--- src/rtl/grf_wb_arbiter_if.sv ---
// Bus bundle between the write-back producers, the hazard unit and the GRF write arbiter.
interface grf_wb_arbiter_if #(
  parameter int unsigned CW = 3
);
  logic          a_we;
  logic [4:0]    a_wa;
  logic [31:0]   a_wd;
  logic [31:0]   a_pc;
  logic          b_valid;
  logic          b_ready;
  logic [4:0]    b_wa;
  logic [31:0]   b_wd;
  logic [31:0]   b_pc;
  logic          regWE;
  logic [4:0]    regWA;
  logic [31:0]   regWD;
  logic [31:0]   PC;
  logic [4:0]    chk_a1;
  logic [4:0]    chk_a2;
  logic          pend1;
  logic          pend2;
  logic [CW-1:0] fifo_count;

  modport slave (
    input  a_we, a_wa, a_wd, a_pc,
    input  b_valid, b_wa, b_wd, b_pc,
    input  chk_a1, chk_a2,
    output b_ready, regWE, regWA, regWD, PC, pend1, pend2, fifo_count
  );

  modport master (
    output a_we, a_wa, a_wd, a_pc,
    output b_valid, b_wa, b_wd, b_pc,
    output chk_a1, chk_a2,
    input  b_ready, regWE, regWA, regWD, PC, pend1, pend2, fifo_count
  );
endinterface

--- src/rtl/grf_wb_arbiter.sv ---
// Merges pipeline (port A, priority) and buffered multi-cycle (port B) writes onto the single
// GRF write port, and flags registers that still have a write held inside the block.
module grf_wb_arbiter #(
  parameter int unsigned DEPTH = 4
) (
  input  logic        clk,
  input  logic        reset,
  grf_wb_arbiter_if.slave bus
);
  localparam int unsigned AW = $clog2(DEPTH);
  localparam int unsigned CW = AW + 1;

  logic [AW-1:0] head_q, head_d, tail_q, tail_d;
  logic [CW-1:0] count_q, count_d;
  logic          reg_we_q, reg_we_d;
  logic [4:0]    reg_wa_q, reg_wa_d;
  logic [31:0]   reg_wd_q, reg_wd_d;
  logic [31:0]   pc_q, pc_d;

  logic [4:0]    fifo_wa_q [DEPTH];
  logic [31:0]   fifo_wd_q [DEPTH];
  logic [31:0]   fifo_pc_q [DEPTH];

  logic          push, pop;
  logic [AW-1:0] off;
  logic          slot_vld;
  logic          hit1, hit2;

  assign bus.b_ready = (count_q < CW'(DEPTH)) && !reset;

  // Issue selection: port A wins, otherwise the FIFO head drains; idle cycles load zeros.
  always_comb begin
    push     = bus.b_valid && bus.b_ready;
    pop      = !bus.a_we && (count_q != '0);
    head_d   = head_q;
    tail_d   = tail_q;
    reg_we_d = 1'b0;
    reg_wa_d = 5'd0;
    reg_wd_d = 32'd0;
    pc_d     = 32'd0;
    if (pop)  head_d = head_q + AW'(1);
    if (push) tail_d = tail_q + AW'(1);
    count_d = count_q + CW'(push) - CW'(pop);
    if (bus.a_we) begin
      reg_we_d = 1'b1;
      reg_wa_d = bus.a_wa;
      reg_wd_d = bus.a_wd;
      pc_d     = bus.a_pc;
    end else if (pop) begin
      reg_we_d = 1'b1;
      reg_wa_d = fifo_wa_q[head_q];
      reg_wd_d = fifo_wd_q[head_q];
      pc_d     = fifo_pc_q[head_q];
    end
  end

  // Pending lookup over occupied FIFO slots plus the write currently on the GRF port.
  always_comb begin
    hit1     = 1'b0;
    hit2     = 1'b0;
    off      = '0;
    slot_vld = 1'b0;
    for (int i = 0; i < DEPTH; i++) begin
      off      = AW'(i) - head_q;
      slot_vld = {1'b0, off} < count_q;
      if (slot_vld && (fifo_wa_q[i] == bus.chk_a1)) hit1 = 1'b1;
      if (slot_vld && (fifo_wa_q[i] == bus.chk_a2)) hit2 = 1'b1;
    end
    if (reg_we_q && (reg_wa_q == bus.chk_a1)) hit1 = 1'b1;
    if (reg_we_q && (reg_wa_q == bus.chk_a2)) hit2 = 1'b1;
  end

  assign bus.pend1      = hit1 && (bus.chk_a1 != 5'd0);
  assign bus.pend2      = hit2 && (bus.chk_a2 != 5'd0);
  assign bus.regWE      = reg_we_q;
  assign bus.regWA      = reg_wa_q;
  assign bus.regWD      = reg_wd_q;
  assign bus.PC         = pc_q;
  assign bus.fifo_count = count_q;

  always_ff @(posedge clk or posedge reset) begin
    if (reset) begin
      head_q   <= '0;
      tail_q   <= '0;
      count_q  <= '0;
      reg_we_q <= 1'b0;
      reg_wa_q <= 5'd0;
      reg_wd_q <= 32'd0;
      pc_q     <= 32'd0;
    end else begin
      head_q   <= head_d;
      tail_q   <= tail_d;
      count_q  <= count_d;
      reg_we_q <= reg_we_d;
      reg_wa_q <= reg_wa_d;
      reg_wd_q <= reg_wd_d;
      pc_q     <= pc_d;
    end
  end

  // Storage needs no reset: occupancy alone decides which slots are live.
  always_ff @(posedge clk) begin
    if (push) begin
      fifo_wa_q[tail_q] <= bus.b_wa;
      fifo_wd_q[tail_q] <= bus.b_wd;
      fifo_pc_q[tail_q] <= bus.b_pc;
    end
  end
endmodule
--- src/flat_wrapper.sv ---
// flat-port wrapper written by rule: the top's interface ports become plain ports
module grf_wb_arbiter_flat 
#(
  parameter int unsigned DEPTH = 4
)
  (clk, reset, bus_a_we, bus_a_wa, bus_a_wd, bus_a_pc, bus_b_valid, bus_b_wa, bus_b_wd, bus_b_pc, bus_chk_a1, bus_chk_a2, bus_b_ready, bus_regWE, bus_regWA, bus_regWD, bus_PC, bus_pend1, bus_pend2, bus_fifo_count);
  grf_wb_arbiter_if bus_i ();
  input  logic clk;
  input  logic reset;
  input wire logic [$bits(bus_i.a_we)-1:0] bus_a_we;
  input wire logic [$bits(bus_i.a_wa)-1:0] bus_a_wa;
  input wire logic [$bits(bus_i.a_wd)-1:0] bus_a_wd;
  input wire logic [$bits(bus_i.a_pc)-1:0] bus_a_pc;
  input wire logic [$bits(bus_i.b_valid)-1:0] bus_b_valid;
  input wire logic [$bits(bus_i.b_wa)-1:0] bus_b_wa;
  input wire logic [$bits(bus_i.b_wd)-1:0] bus_b_wd;
  input wire logic [$bits(bus_i.b_pc)-1:0] bus_b_pc;
  input wire logic [$bits(bus_i.chk_a1)-1:0] bus_chk_a1;
  input wire logic [$bits(bus_i.chk_a2)-1:0] bus_chk_a2;
  output wire logic [$bits(bus_i.b_ready)-1:0] bus_b_ready;
  output wire logic [$bits(bus_i.regWE)-1:0] bus_regWE;
  output wire logic [$bits(bus_i.regWA)-1:0] bus_regWA;
  output wire logic [$bits(bus_i.regWD)-1:0] bus_regWD;
  output wire logic [$bits(bus_i.PC)-1:0] bus_PC;
  output wire logic [$bits(bus_i.pend1)-1:0] bus_pend1;
  output wire logic [$bits(bus_i.pend2)-1:0] bus_pend2;
  output wire logic [$bits(bus_i.fifo_count)-1:0] bus_fifo_count;
  assign bus_i.a_we = bus_a_we;
  assign bus_i.a_wa = bus_a_wa;
  assign bus_i.a_wd = bus_a_wd;
  assign bus_i.a_pc = bus_a_pc;
  assign bus_i.b_valid = bus_b_valid;
  assign bus_i.b_wa = bus_b_wa;
  assign bus_i.b_wd = bus_b_wd;
  assign bus_i.b_pc = bus_b_pc;
  assign bus_i.chk_a1 = bus_chk_a1;
  assign bus_i.chk_a2 = bus_chk_a2;
  assign bus_b_ready = bus_i.b_ready;
  assign bus_regWE = bus_i.regWE;
  assign bus_regWA = bus_i.regWA;
  assign bus_regWD = bus_i.regWD;
  assign bus_PC = bus_i.PC;
  assign bus_pend1 = bus_i.pend1;
  assign bus_pend2 = bus_i.pend2;
  assign bus_fifo_count = bus_i.fifo_count;
  grf_wb_arbiter #(.DEPTH(DEPTH)) u_core (.clk(clk), .reset(reset), .bus(bus_i));
endmodule
--- config.mk ---
export PLATFORM = ihp-sg13g2
export DESIGN_NAME = grf_wb_arbiter_flat
export DESIGN_NICKNAME = d
export VERILOG_FILES = /design/src/rtl/grf_wb_arbiter_if.sv /design/src/rtl/grf_wb_arbiter.sv /design/src/flat_wrapper.sv
export SDC_FILE = /design/constraint.sdc
export NUM_CORES = 1
export LEC_CHECK = 0
export ABC_CLOCK_PERIOD_IN_PS = 3500
export BUFFER_PORTS_ARGS = -buffer_cell sg13g2_buf_2
export CORE_MARGIN = 35
export CORE_UTILIZATION = 50
export DETAILED_ROUTE_END_ITERATION = 12
export HOLD_SLACK_MARGIN = 0.15
export PLACE_DENSITY = 0.82
export SLEW_MARGIN = 25
export SYNTH_ARGS = -nofsm -noshare
export SYNTH_HDL_FRONTEND = slang
export SYNTH_SLANG_ARGS = --single-unit
--- constraint.sdc ---
create_clock -name clk -period 3.5 [get_ports clk]
set_input_delay 0.525 -clock clk [delete_from_list [all_inputs] [get_ports clk]]
set_output_delay 0.525 -clock clk [all_outputs]
set_load 0.05 [all_outputs]
==> metrics.md, run 1 <==
| Metric | Value |
|---|---|
| Post-route cell area | 34800 sq um |
| Hold Crit Start | u_core.fifo_pc_q[3][30] |
| Remaining global-route overflow | 0 |
| Crit Reg-Reg Startpoint | u_core.head_q[0] |
| Height of the die | 309 microns |
| Dominant cell type by area after synthesis | dfrbpq_1 |
| Routed Metal3 length | 24900 microns |
| Final min period | 2.02 ns |
| Most frequent CP cell | a22oi_1 |
| Slowest-stage cell, CP | buf_1 |
| Worst path required time | 2.97 ns |
| Row cnt | 62 |
| Worst Path Max Fanout | 8 |
| Top cell type's share of synthesized area | 60.6% |
| Register area share after synthesis | 60.6% |
| Starting Density | 51.1% |
| Via count | 9423 |
| #FFs+latches synth | 353 |
| Min-Delay Path Depth | 1 |
| TritonCTS buffer count | 54 |
| Clock Path Buffers | 3 |
| Worst-margin pin slew | 0.554 ns |
| Final HPWL DP | 44800 microns |
| CP Class | reg -> out |
| DR WL/cell | 34.9 microns |
| Antenna Diode Count | 0 |
| Final setup viols | 0 |
| Num Clock Sinks | 353 |
| Pins over their fanout limit | 0 |
| Vias in the first global route | 10300 |
| Final TNS setup | 0 ns |
| Die W | 309 microns |
| Top Layer Used | Metal4 |
| N_taps | 0 |
| Dpl cell area | 32300 sq um |
| Final Net Count | 1771 |
| Die ar. | 95500 sq um |
| P&R area growth vs syn | 21.7% |
| Share of layout cells above drive strength 1 | 18.1% |
| I/O pins | 228 |
| Static leakage | 1590 nW |
| DR WL Metal4 | 629 microns |
| Final WL | 56600 microns |
| CP arrival | 1.50 ns |
| Core Area | 55900 sq um |
| ANT nets after route | 0 |
| Total GRT Usage | 7.55% |
| Max-Cap Viols | 0 |
| Largest net degree at the start of global routing | 9 |
| Via density | 5.81 |
| Clock Latency Late Sink | 0.33 ns |
| Final Hold Fails | 0 |
| Crit start category | flop |
| CP Capture Type | output pin |
| R2R depth | 6 |
| CTS H-Tree Depth | 3 |
| Setup Fix Bufs, Post-CTS | 0 |
| PostCTS Resize Cnt | 0 |
| Mapped cell area | 28600 sq um |
| Hold Path Sink | u_core.fifo_pc_q[3][30] |
| YS warnings | 1 |
| Clock root cell | buf_8 |
| Largest cells by area after synthesis | dfrbpq_1, mux2_1, mux4_1, a22oi_1, xnor2_1 |
| Initial antenna violation count | 0 |
| Hold WC Path Type | reg -> reg |
| Metal2 wire length | 31100 microns |
| Crit path cell chain | buf_1 -> mux2_1 -> o21ai_1 -> a22oi_1 -> a22oi_1 -> buf_2 |
| Input/output buffers | 227 |
| Register area | 17300 sq um |
| Status | finished, final reports clean |
| Synthesized instance count | 1036 |
| Clock transition at path regs | 0.03 ns |
| Final Max Slew Viols | 0 |
| First-pass GRT wire length | 81900 microns |
| Synth cell count leaders | dfrbpq_1, mux2_1, inv_1 |
| Synth cell types | 31 |
| CTS tree | built |
| Top-count cell post-synth | dfrbpq_1 |
| Fill count | 2558 |
| Mean Syn Cell Area | 27.6 sq um |
| RSZ-0062 raised after global routing | false |
| R2r endpoint | u_core.bus.PC[17] |
| Initial DRC count | 359 |
| Max Freq | 494 MHz |
| Clock Skew | 0.0129 ns |
| 1st-pass router iterations | 4 |
| Post-synth top flop | dfrbpq_1 |
| # DRC | 0 |
| Max incr delay on CP | 0.30 ns |
| Worst relative slew slack | 77.9% |
| Tcrit/Tclk final | 57.8% |
| Pwr per Cell Area | 459 nW/um^2 |
| CTS Hold Bufs | 0 |
| Multi-input logic area | 9830 sq um |
| R2R setup slack | 1.57 ns |
| Peak VDD IR | 8.70 mV |
| GPL Wtd Cong | 0.555 |
## cell families (layout without fill, tap and decap cells)
kind of cell           Yosys count  after routing  synth area share, %
flip-flops                     353            353                 60.6
multiplexers                   348            348                 26.9
buffers and inverters          150            461                 5.00
AO/OA/AOI/OAI                   87             87                 3.27
XOR/XNOR                        55             55                 2.80
AND/OR/NAND/NOR                 42             42                 1.42
other                            1            276               0.0254
## routing by layer
metal	vias up	global-route usage, %
Metal1	4997	-
Metal4	0	0.0178
Metal2	4320	18.8
Metal3	106	12.1
Metal5	-	0
## worst max-delay path, delay by kind of cell, from the launching register on
family / cells / cell delay, ns
muxes: 1 / 0.18
buffers and inverters: 2 / 0.46
AOI/OAI and AO/OA: 3 / 0.31
DFF: 1 / 0.22
## cell usage in the layout, fill, tap and decap left out, drive strengths merged
master and n:
a21o 1, a21oi 5, a221oi 2, a22oi 73, and2 1, and3 2, and4 1, buf 386
dfrbpq 353, inv 75, mux2 279, mux4 69, nand2 3, nand3 9, nand3b 1, nand4 1
nor2 7, nor3 12, nor4 4, o21ai 6, or2 1, tiehi 276, xnor2 30, xor2 25
## worst max-delay path by stage
stage	start	cells past startpoint	to
floorplan	reset	1	u_core.bus.PC[0]
global placement	bus_a_we	7	u_core.bus.PC[0]
detailed placement	reset	8	u_core.fifo_wd_q[0][2]
CTS	u_core.head_q[0]	6	bus_pend1
global route	u_core.head_q[0]	6	bus_pend1
finish	u_core.head_q[0]	6	bus_pend2
## sequential cells by signal (all words and copies together), names as in the netlist, 3 cells and up
signal and count:
u_core.bus.PC 32, u_core.bus.fifo_count 3, u_core.bus.regWA 5, u_core.bus.regWD 32
u_core.fifo_pc_q 128, u_core.fifo_wa_q 20, u_core.fifo_wd_q 128
## report_power, final
part | internal (W) | switching, W
Sequential | 0.00794 | 0.000675
Clock | 0.00221 | 0.00116
Combinational | 0.00215 | 0.00181
Total | 0.0123 | 0.00365
## through the flow
stage / util, % / hold WS [ns] / total power, W / instances / worst slack, ns
2_1_floorplan: - / 0.299 / 0.0115 / 1311 / 1.43
3_3_place_gp: 57.8 / 0.308 / 0.0125 / 1563 / 1.47
3_5_place_dp: 57.8 / 0.310 / 0.0127 / 1563 / 1.37
4_1_cts: 62.2 / 0.318 / 0.0160 / 1622 / 1.45
5_1_grt: 62.2 / 0.322 / 0.0165 / 1622 / 1.34
6_report: 62.2 / 0.314 / 0.0160 / 1622 / 1.48
## area by class of cell
| type | count | share of cell area, % |
|---|---|---|
| Inverter | 74 | 1.16 |
| Clock buffer | 58 | 7.00 |
| Timing Repair Buffer | 328 | 8.05 |
| Multi-Input combinational cell | 532 | 28.3 |
| Tie cell | 276 | 5.76 |
| Sequential cell | 353 | 49.7 |
| Clock inverter | 1 | 0.0157 |
Power figures use the tool's default switching activity.
==> run 2: changes to the inputs <==
- ABC_AREA: default -> 1
- ABC_CLOCK_PERIOD_IN_PS: 3500 -> 1600
- PLACE_DENSITY: 0.82 -> 0.84
- clock period: 3.5 -> 1.6 ns (I/O delays scaled with it)
==> run 2 against run 1 <==
Synthesized cell count grew 84%. Non-clock buffer count grew 243. Final cell count grew 65%. Clock-buffer cell count is the same. Cell area grew 12%. Clock power grew 120%. Register-to-register slack lost 1.5 ns. Wire length grew 25%. Via count grew 62%. Die area grew 5.6%. Critical path depth grew 13. Sequential share of layout area shrank 5.3 points. Critical path type is now reg -> reg. Critical endpoint is now u_core.head_q[1]. Largest power group unchanged. Highest routed layer is now Metal5.
==> metrics.md, run 2 <==
| Metric | Value |
|---|---|
| Highest-count cells in the layout ignoring fill and taps | o21ai_1, dfrbpq_1, nand2_1, inv_1, tiehi |
| Max-Cap Viols | 0 |
| Sequential power share | 52.7% |
| Die ar. | 101000 sq um |
| # DRC | 0 |
| Via count | 15300 |
| Input/output buffers | 227 |
| TritonCTS buffer count | 54 |
| Simple-gate share of the synthesized area | 11.3% |
| Mux cell area share after synthesis | 0% |
| Net Sw Frac | 28.9% |
| Final setup viols | 0 |
| Clock Skew | 0.0119 ns |
| Worst Path Max Fanout | 8 |
| Via density | 5.70 |
| Worst path required time | 1.79 ns |
| Synth cell types | 24 |
| Final Max Slew Viols | 0 |
| Starting Density | 51.2% |
| Tcrit/Tclk final | 97.0% |
| Final Hold Fails | 0 |
| Metal2 wire length | 39400 microns |
| Initial antenna violation count | 0 |
| DR WL Metal4 | 3770 microns |
| Clock Path Buffers | 3 |
| Status | finished, final reports clean |
| Largest cells by area after synthesis | dfrbpq_1, o21ai_1, nand2_1, inv_1, a21oi_1 |
| Worst-margin pin slew | 0.234 ns |
| Static leakage | 1590 nW |
| Mean Syn Cell Area | 16.0 sq um |
| Min-Delay Path Depth | 3 |
| #FFs+latches synth | 353 |
| Switching Power | 0.0104 W |
| Final WL | 70900 microns |
| Antenna Diode Count | 0 |
| Vias in the first global route | 14700 |
| Mapped cell area | 30600 sq um |
| Commonest non-fill, non-tap cell in the layout | o21ai_1 |
| Clock share of power | 20.7% |
| Final min period | 1.55 ns |
| CP arrival | 1.75 ns |
| Row cnt | 64 |
| Post-route cell area | 38900 sq um |
| Crit start category | flop |
| Post-synth top flop | dfrbpq_1 |
| Remaining global-route overflow | 0 |
| Main combinational cell family by area after synthesis | compound AO/OA/AOI/OAI gates |
| Most frequent CP cell | buf_1 |
| Synthesized instance count | 1910 |
| First-pass GRT wire length | 106000 microns |
| Compound-cell area share of the yosys netlist | 18.6% |
| Total GRT Usage | 8.77% |
| Max incr delay on CP | 0.20 ns |
| Hold_ws | 0.182 ns |
| Int Pwr | 0.0256 W |
| Die W | 318 microns |
| P&R area growth vs syn | 26.9% |
| CP Class | reg -> reg |
| Share of layout cells above drive strength 1 | 12.8% |
| Peak VDD IR | 15.5 mV |
| Initial DRC count | 849 |
| CTS H-Tree Depth | 3 |
| Dominant cell type by area after synthesis | dfrbpq_1 |
| 1st-pass router iterations | 5 |
| Dpl cell area | 34600 sq um |
| R2R depth | 19 |
| N_taps | 0 |
| CTS tree | built |
| R2r endpoint | u_core.head_q[1] |
| Hold Crit Start | bus_a_wd[18] |
| Logic pwr share | 26.6% |
| Top cell type's share of synthesized area | 56.4% |
| Hold WC Path Type | in -> reg |
| Final Net Count | 2827 |
| R2R setup slack | 0.05 ns |
| Clock Latency Late Sink | 0.32 ns |
| Xor and xnor fraction of the mapped netlist area | 2.37% |
| Top-count cell post-synth | o21ai_1 |
| DR WL/cell | 26.5 microns |
| Pins over their fanout limit | 0 |
| Routed Metal3 length | 27700 microns |
| Core Area | 59800 sq um |
| Synth cell count leaders | o21ai_1, dfrbpq_1, nand2_1 |
| I/O pins | 228 |
| ANT nets after route | 0 |
| Hold Path Sink | u_core.bus.regWD[18] |
| Top flop regs | u_core.fifo_pc_q: 128 flops, u_core.fifo_wd_q: 128 flops |
| Worst relative slew slack | 90.6% |
| Clock root cell | buf_8 |
| Crit path cell chain | buf_8 -> buf_1 -> buf_1 -> buf_1 -> buf_1 -> buf_1 -> buf_1 -> buf_1 -> buf_1 -> buf_1 -> buf_1 -> buf_1 -> buf_1 -> buf_1 -> buf_1 -> buf_1 -> buf_1 -> nor2_1 -> a21oi_1 |
| Max Freq | 644 MHz |
| Clock transition at path regs | 0.03 ns |
| Largest net degree at the start of global routing | 9 |
| Register area share after synthesis | 56.4% |
| Final core utilization | 65.0% |
| Height of the die | 318 microns |
| YS warnings | 1 |
| Final HPWL DP | 53000 microns |
| Num Clock Sinks | 353 |
| Pwr per Cell Area | 926 nW/um^2 |
| Slowest-stage cell, CP | dfrbpq_2 |
| GPL Wtd Cong | 0.546 |
| CP Capture Type | flop |
| Crit Reg-Reg Startpoint | u_core.head_q[1] |
## run 2: cell types whose count changed after synthesis, sizes merged, moves of 69 or more
cell	previous run	this run
a21oi	5	142
mux4	69	0
inv	74	292
a22oi	73	0
o21ai	6	484
mux2	279	0
nand2	3	325
nand3	9	84
## run 2: area by class of cell
class                           count  area (sq um)
Multi-Input combinational cell   1127          9910
Tie cell                          276          2000
Sequential cell                   353         17300
Inverter                          292          1600
Clock buffer                       58          2430
Clock inverter                      1          5.44
Fill cell                        2840         20900
Timing Repair Buffer              571          5630
## run 2: worst max-delay path by stage
stage | start | endpoint | slack [ns]
floorplan | u_core.bus.fifo_count[1] | bus_pend2 | 0.21
global placement | u_core.head_q[1] | bus_pend2 | 0.29
detailed placement | u_core.head_q[1] | u_core.bus.PC[3] | 0.18
CTS | u_core.head_q[1] | bus_pend2 | 0.004
global route | u_core.head_q[1] | bus_pend1 | -0.04
finish | u_core.head_q[1] | u_core.head_q[1] | 0.05
## run 2: kinds of logic (layout without fill, tap and decap cells)
kind of cell / count (synthesis) / in the layout
DFF: 353 / 353
AOI/OAI and AO/OA: 626 / 626
and+or+nand+nor: 451 / 451
xor gates and xnor gates: 50 / 50
buffers and inverters: 429 / 922
other: 1 / 276
## run 2: stage by stage
stage | instances | setup WS (ns) | total power, W | setup TNS, ns
floorplan | 2185 | 0.210 | 0.0252 | 0
global placement | 2503 | 0.293 | 0.0275 | 0
detailed placement | 2503 | 0.182 | 0.0280 | 0
CTS | 2651 | 0.00387 | 0.0357 | 0
global route | 2678 | -0.0439 | 0.0376 | -0.103
finish | 2678 | 0.0476 | 0.0360 | 0
## run 2: power by group through the flow
stage / logic, W / clock network, W / registers, W
after CTS: 0.00929 / 0.00746 / 0.0189
after floorplan: 0.00548 / 0 / 0.0197
final: 0.00958 / 0.00745 / 0.0190
after global routing: 0.0106 / 0.00778 / 0.0193
after detailed placement: 0.00902 / 0 / 0.0190
after global placement: 0.00858 / 0 / 0.0189
## run 2: repair_timing
action,4_1_cts,5_1_grt
gates resized for setup,6,19
pin swaps,0,2
setup buffers,0,16
hold endpoints to repair,119,13
endpoints found under the setup margin,2,2
hold buffers,89,11
cloned,0,0
## run 2: routing by layer
metal | vias to the layer above | track usage [%] | share of wire (%)
Metal1 | 7692 | - | -
Metal2 | 6964 | 23.7 | 56
Metal3 | 597 | 12.4 | 39
Metal4 | 2 | 0.116 | 5.3
Metal5 | - | 0 | 0.062
## run 2: worst max-delay path: cells and delay by family (launching register included)
family / cells / cell delay (ns)
AND/OR/NAND/NOR: 1 / 0.04
flip-flops: 1 / 0.20
AO/OA/AOI/OAI: 1 / 0.07
buffers and inverters: 17 / 1.10
==> run 3: changes to the inputs <==
- ABC_AREA: 1 -> default
- ABC_CLOCK_PERIOD_IN_PS: 1600 -> 1500
- PLACE_DENSITY: 0.84 -> 0.82
- clock period: 1.6 -> 1.5 ns (I/O delays scaled with it)
==> run 3 against run 2 <==
The flow now finishes with violations (negative setup slack). Cell area decreased by 3.6%. Non-clock buffer count is 77 lower. Final cell count is 33% lower. Clock power rose by 5.5%. Clock-buffer cell count did not move. Via count down 32%. Register-to-register slack gained 0.07 ns. Die area is 5.3% lower. First-iteration DRC count down 43%. Setup slack worse by 0.075 ns. Utilization is 2.0 points higher. Sequential share of layout area increased by 1.7 points. Critical endpoint is now bus_pend2. Highest routed layer is now Metal4.
==> metrics.md, run 3 (synthesis gave the netlist of run 1 again) <==
| Metric | Value |
|---|---|
| Status | complete, but fails checks |
| Failing checks | negative setup slack |
| Peak VDD IR | 13.9 mV |
| Vias in the first global route | 11300 |
| Pins over their fanout limit | 0 |
| Final setup viols | 2 |
| GPL Wtd Cong | 0.551 |
| Commonest non-fill, non-tap cell in the layout | dfrbpq_1 |
| Die ar. | 95500 sq um |
| Sequential power share | 53.4% |
| Highest-count cells in the layout ignoring fill and taps | dfrbpq_1, mux2_1, tiehi, buf_2, dlygate4sd3_1 |
| CTS tree | built |
| TritonCTS buffer count | 54 |
| 1st-pass router iterations | 4 |
| Remaining global-route overflow | 0 |
| Hold WC Path Type | in -> reg |
| DR WL Metal4 | 1330 microns |
| Clock Path Buffers | 3 |
| Top flop regs | u_core.fifo_pc_q: 128 flops, u_core.fifo_wd_q: 128 flops |
| Top Layer Used | Metal4 |
| Setup WS post-layout | -0.0271 ns |
| Die W | 309 microns |
| Routed Metal3 length | 26000 microns |
| Switching Power | 0.00877 W |
| Antenna Diode Count | 0 |
| Crit start category | flop |
| RSZ-0062 raised after global routing | true |
| Logic pwr share | 25.9% |
| Power, Total | 0.0379 W |
| CTS H-Tree Depth | 3 |
| Clock root cell | buf_8 |
| Dpl cells | 1584 |
| I/O pins | 228 |
| Total GRT Usage | 8.29% |
| First-pass GRT wire length | 90200 microns |
| Clock transition at path regs | 0.03 ns |
| Final Net Count | 1937 |
| Row cnt | 62 |
| Clock Latency Late Sink | 0.32 ns |
| DR WL/cell | 34.8 microns |
| N_taps | 0 |
| Final Max Slew Viols | 0 |
| Tcrit/Tclk final | 102% |
| # DRC | 0 |
| P&R area growth vs syn | 31.3% |
| Final min period | 1.53 ns |
| Metal2 wire length | 34800 microns |
| Max-Cap Viols | 0 |
| Final HPWL DP | 44400 microns |
| Final Hold Fails | 0 |
| Core Area | 55900 sq um |
| ANT nets after route | 0 |
| Share of layout cells above drive strength 1 | 19.4% |
| Worst Path Max Fanout | 5 |
| Height of the die | 309 microns |
| Static leakage | 1500 nW |
| Num Clock Sinks | 353 |
| Fin cells | 1788 |
| Initial DRC count | 481 |
| Worst-margin pin slew | 0.320 ns |
| Initial antenna violation count | 0 |
| CP Capture Type | output pin |
| Worst path required time | 1.27 ns |
| Via count | 10400 |
| Pwr per Cell Area | 1010 nW/um^2 |
| Clock share of power | 20.8% |
| CP arrival | 1.30 ns |
| Starting Density | 51.1% |
| Int Pwr | 0.0291 W |
| Largest net degree at the start of global routing | 9 |
| Input/output buffers | 227 |
| Final WL | 62200 microns |
| Via density | 5.81 |
| Max Freq | 655 MHz |
| CP Class | reg -> out |
| Clock Skew | 0.0117 ns |
| Worst relative slew slack | 87.2% |
| Net Sw Frac | 23.2% |
## run 3: cell count changes in the layout (fill, tap and decap cells not counted), sizes merged, moves of 3 or more
cell,change
a21oi,-137
a22oi,+73
buf,-116
dlygate4sd3,+39
inv,-218
mux2,+279
mux4,+69
nand2,-322
nand3,-75
nor2,-26
nor2b,-3
nor3,+10
o21ai,-478
xor2,+4
## run 3: critical path, stage by stage (launching register included)
cell and delay [ns]:
dfrbpq_2 0.21, and2_1 0.12, a21oi_1 0.05, o21ai_1 0.21, a221oi_1 0.13, a22oi_1 0.13, buf_8 0.13
## run 3: metal layers
metal / vias to the layer above / GRT usage, %
Metal4: 0 / 0.174
Metal1: 5348 / -
Metal3: 191 / 12.5
Metal5: - / 0
Metal2: 4845 / 21.4
## run 3: final timing paths
kind / from / endpoint / slack (ns) / cells after the start
setup / recovery: u_core.bus.fifo_count[0] / bus_pend2 / -0.03 / 6
hold / removal: reset / u_core.tail_q[1] / 0.20 / 4
max in group asynchronous: reset / u_core.bus.regWD[7] / 0.86 / 4
hold reg to reg: u_core.fifo_wd_q[1][20] / u_core.fifo_wd_q[1][20] / 0.31 / 1
setup reg to reg: u_core.bus.fifo_count[2] / u_core.fifo_pc_q[0][18] / 0.12 / 6
min in group asynchronous: reset / u_core.bus.regWA[3] / 0.31 / 3
## run 3: stage by stage
stage / worst slack [ns] / TNS (ns) / utilization, % / hold WS (ns) / cell area, sq um
detailed placement: 0.0775 / 0 / 58.4 / 0.310 / 32700
CTS: -0.0308 / -0.0581 / 67.0 / 0.178 / 37500
global route: -0.126 / -0.238 / 67.1 / 0.190 / 37500
floorplan: 0.0558 / 0 / - / 0.299 / 30600
global placement: 0.113 / 0 / 58.4 / 0.308 / 32700
finish: -0.0271 / -0.0495 / 67.1 / 0.203 / 37500
## run 3: area by class of cell
cell class | instances | area, sq um
sequential | 353 | 17300
clock buffer | 58 | 2430
timing repair buffer | 494 | 5470
multi-input combinational | 532 | 9850
tie | 276 | 2000
inverter | 74 | 412
fill | 2265 | 18400
clock inverter | 1 | 5.44
## run 3: timing repair
action,in CTS,in global routing
hold buffers,139,0
cloned,0,0
setup buffers,6,0
setup endpoints to repair,2,14
pin swaps,8,6
resized for setup,13,12
hold endpoints to repair,348,0
## run 3: power by group through the flow
| stage | registers, W | clock network (W) | logic [W] |
|---|---|---|---|
| after floorplan | 0.0208 | 0 | 0.00610 |
| after global placement | 0.0201 | 0 | 0.00915 |
| after CTS | 0.0202 | 0.00790 | 0.00972 |
| after global routing | 0.0205 | 0.00823 | 0.0104 |
| after detailed placement | 0.0202 | 0 | 0.00931 |
| final | 0.0202 | 0.00786 | 0.00979 |
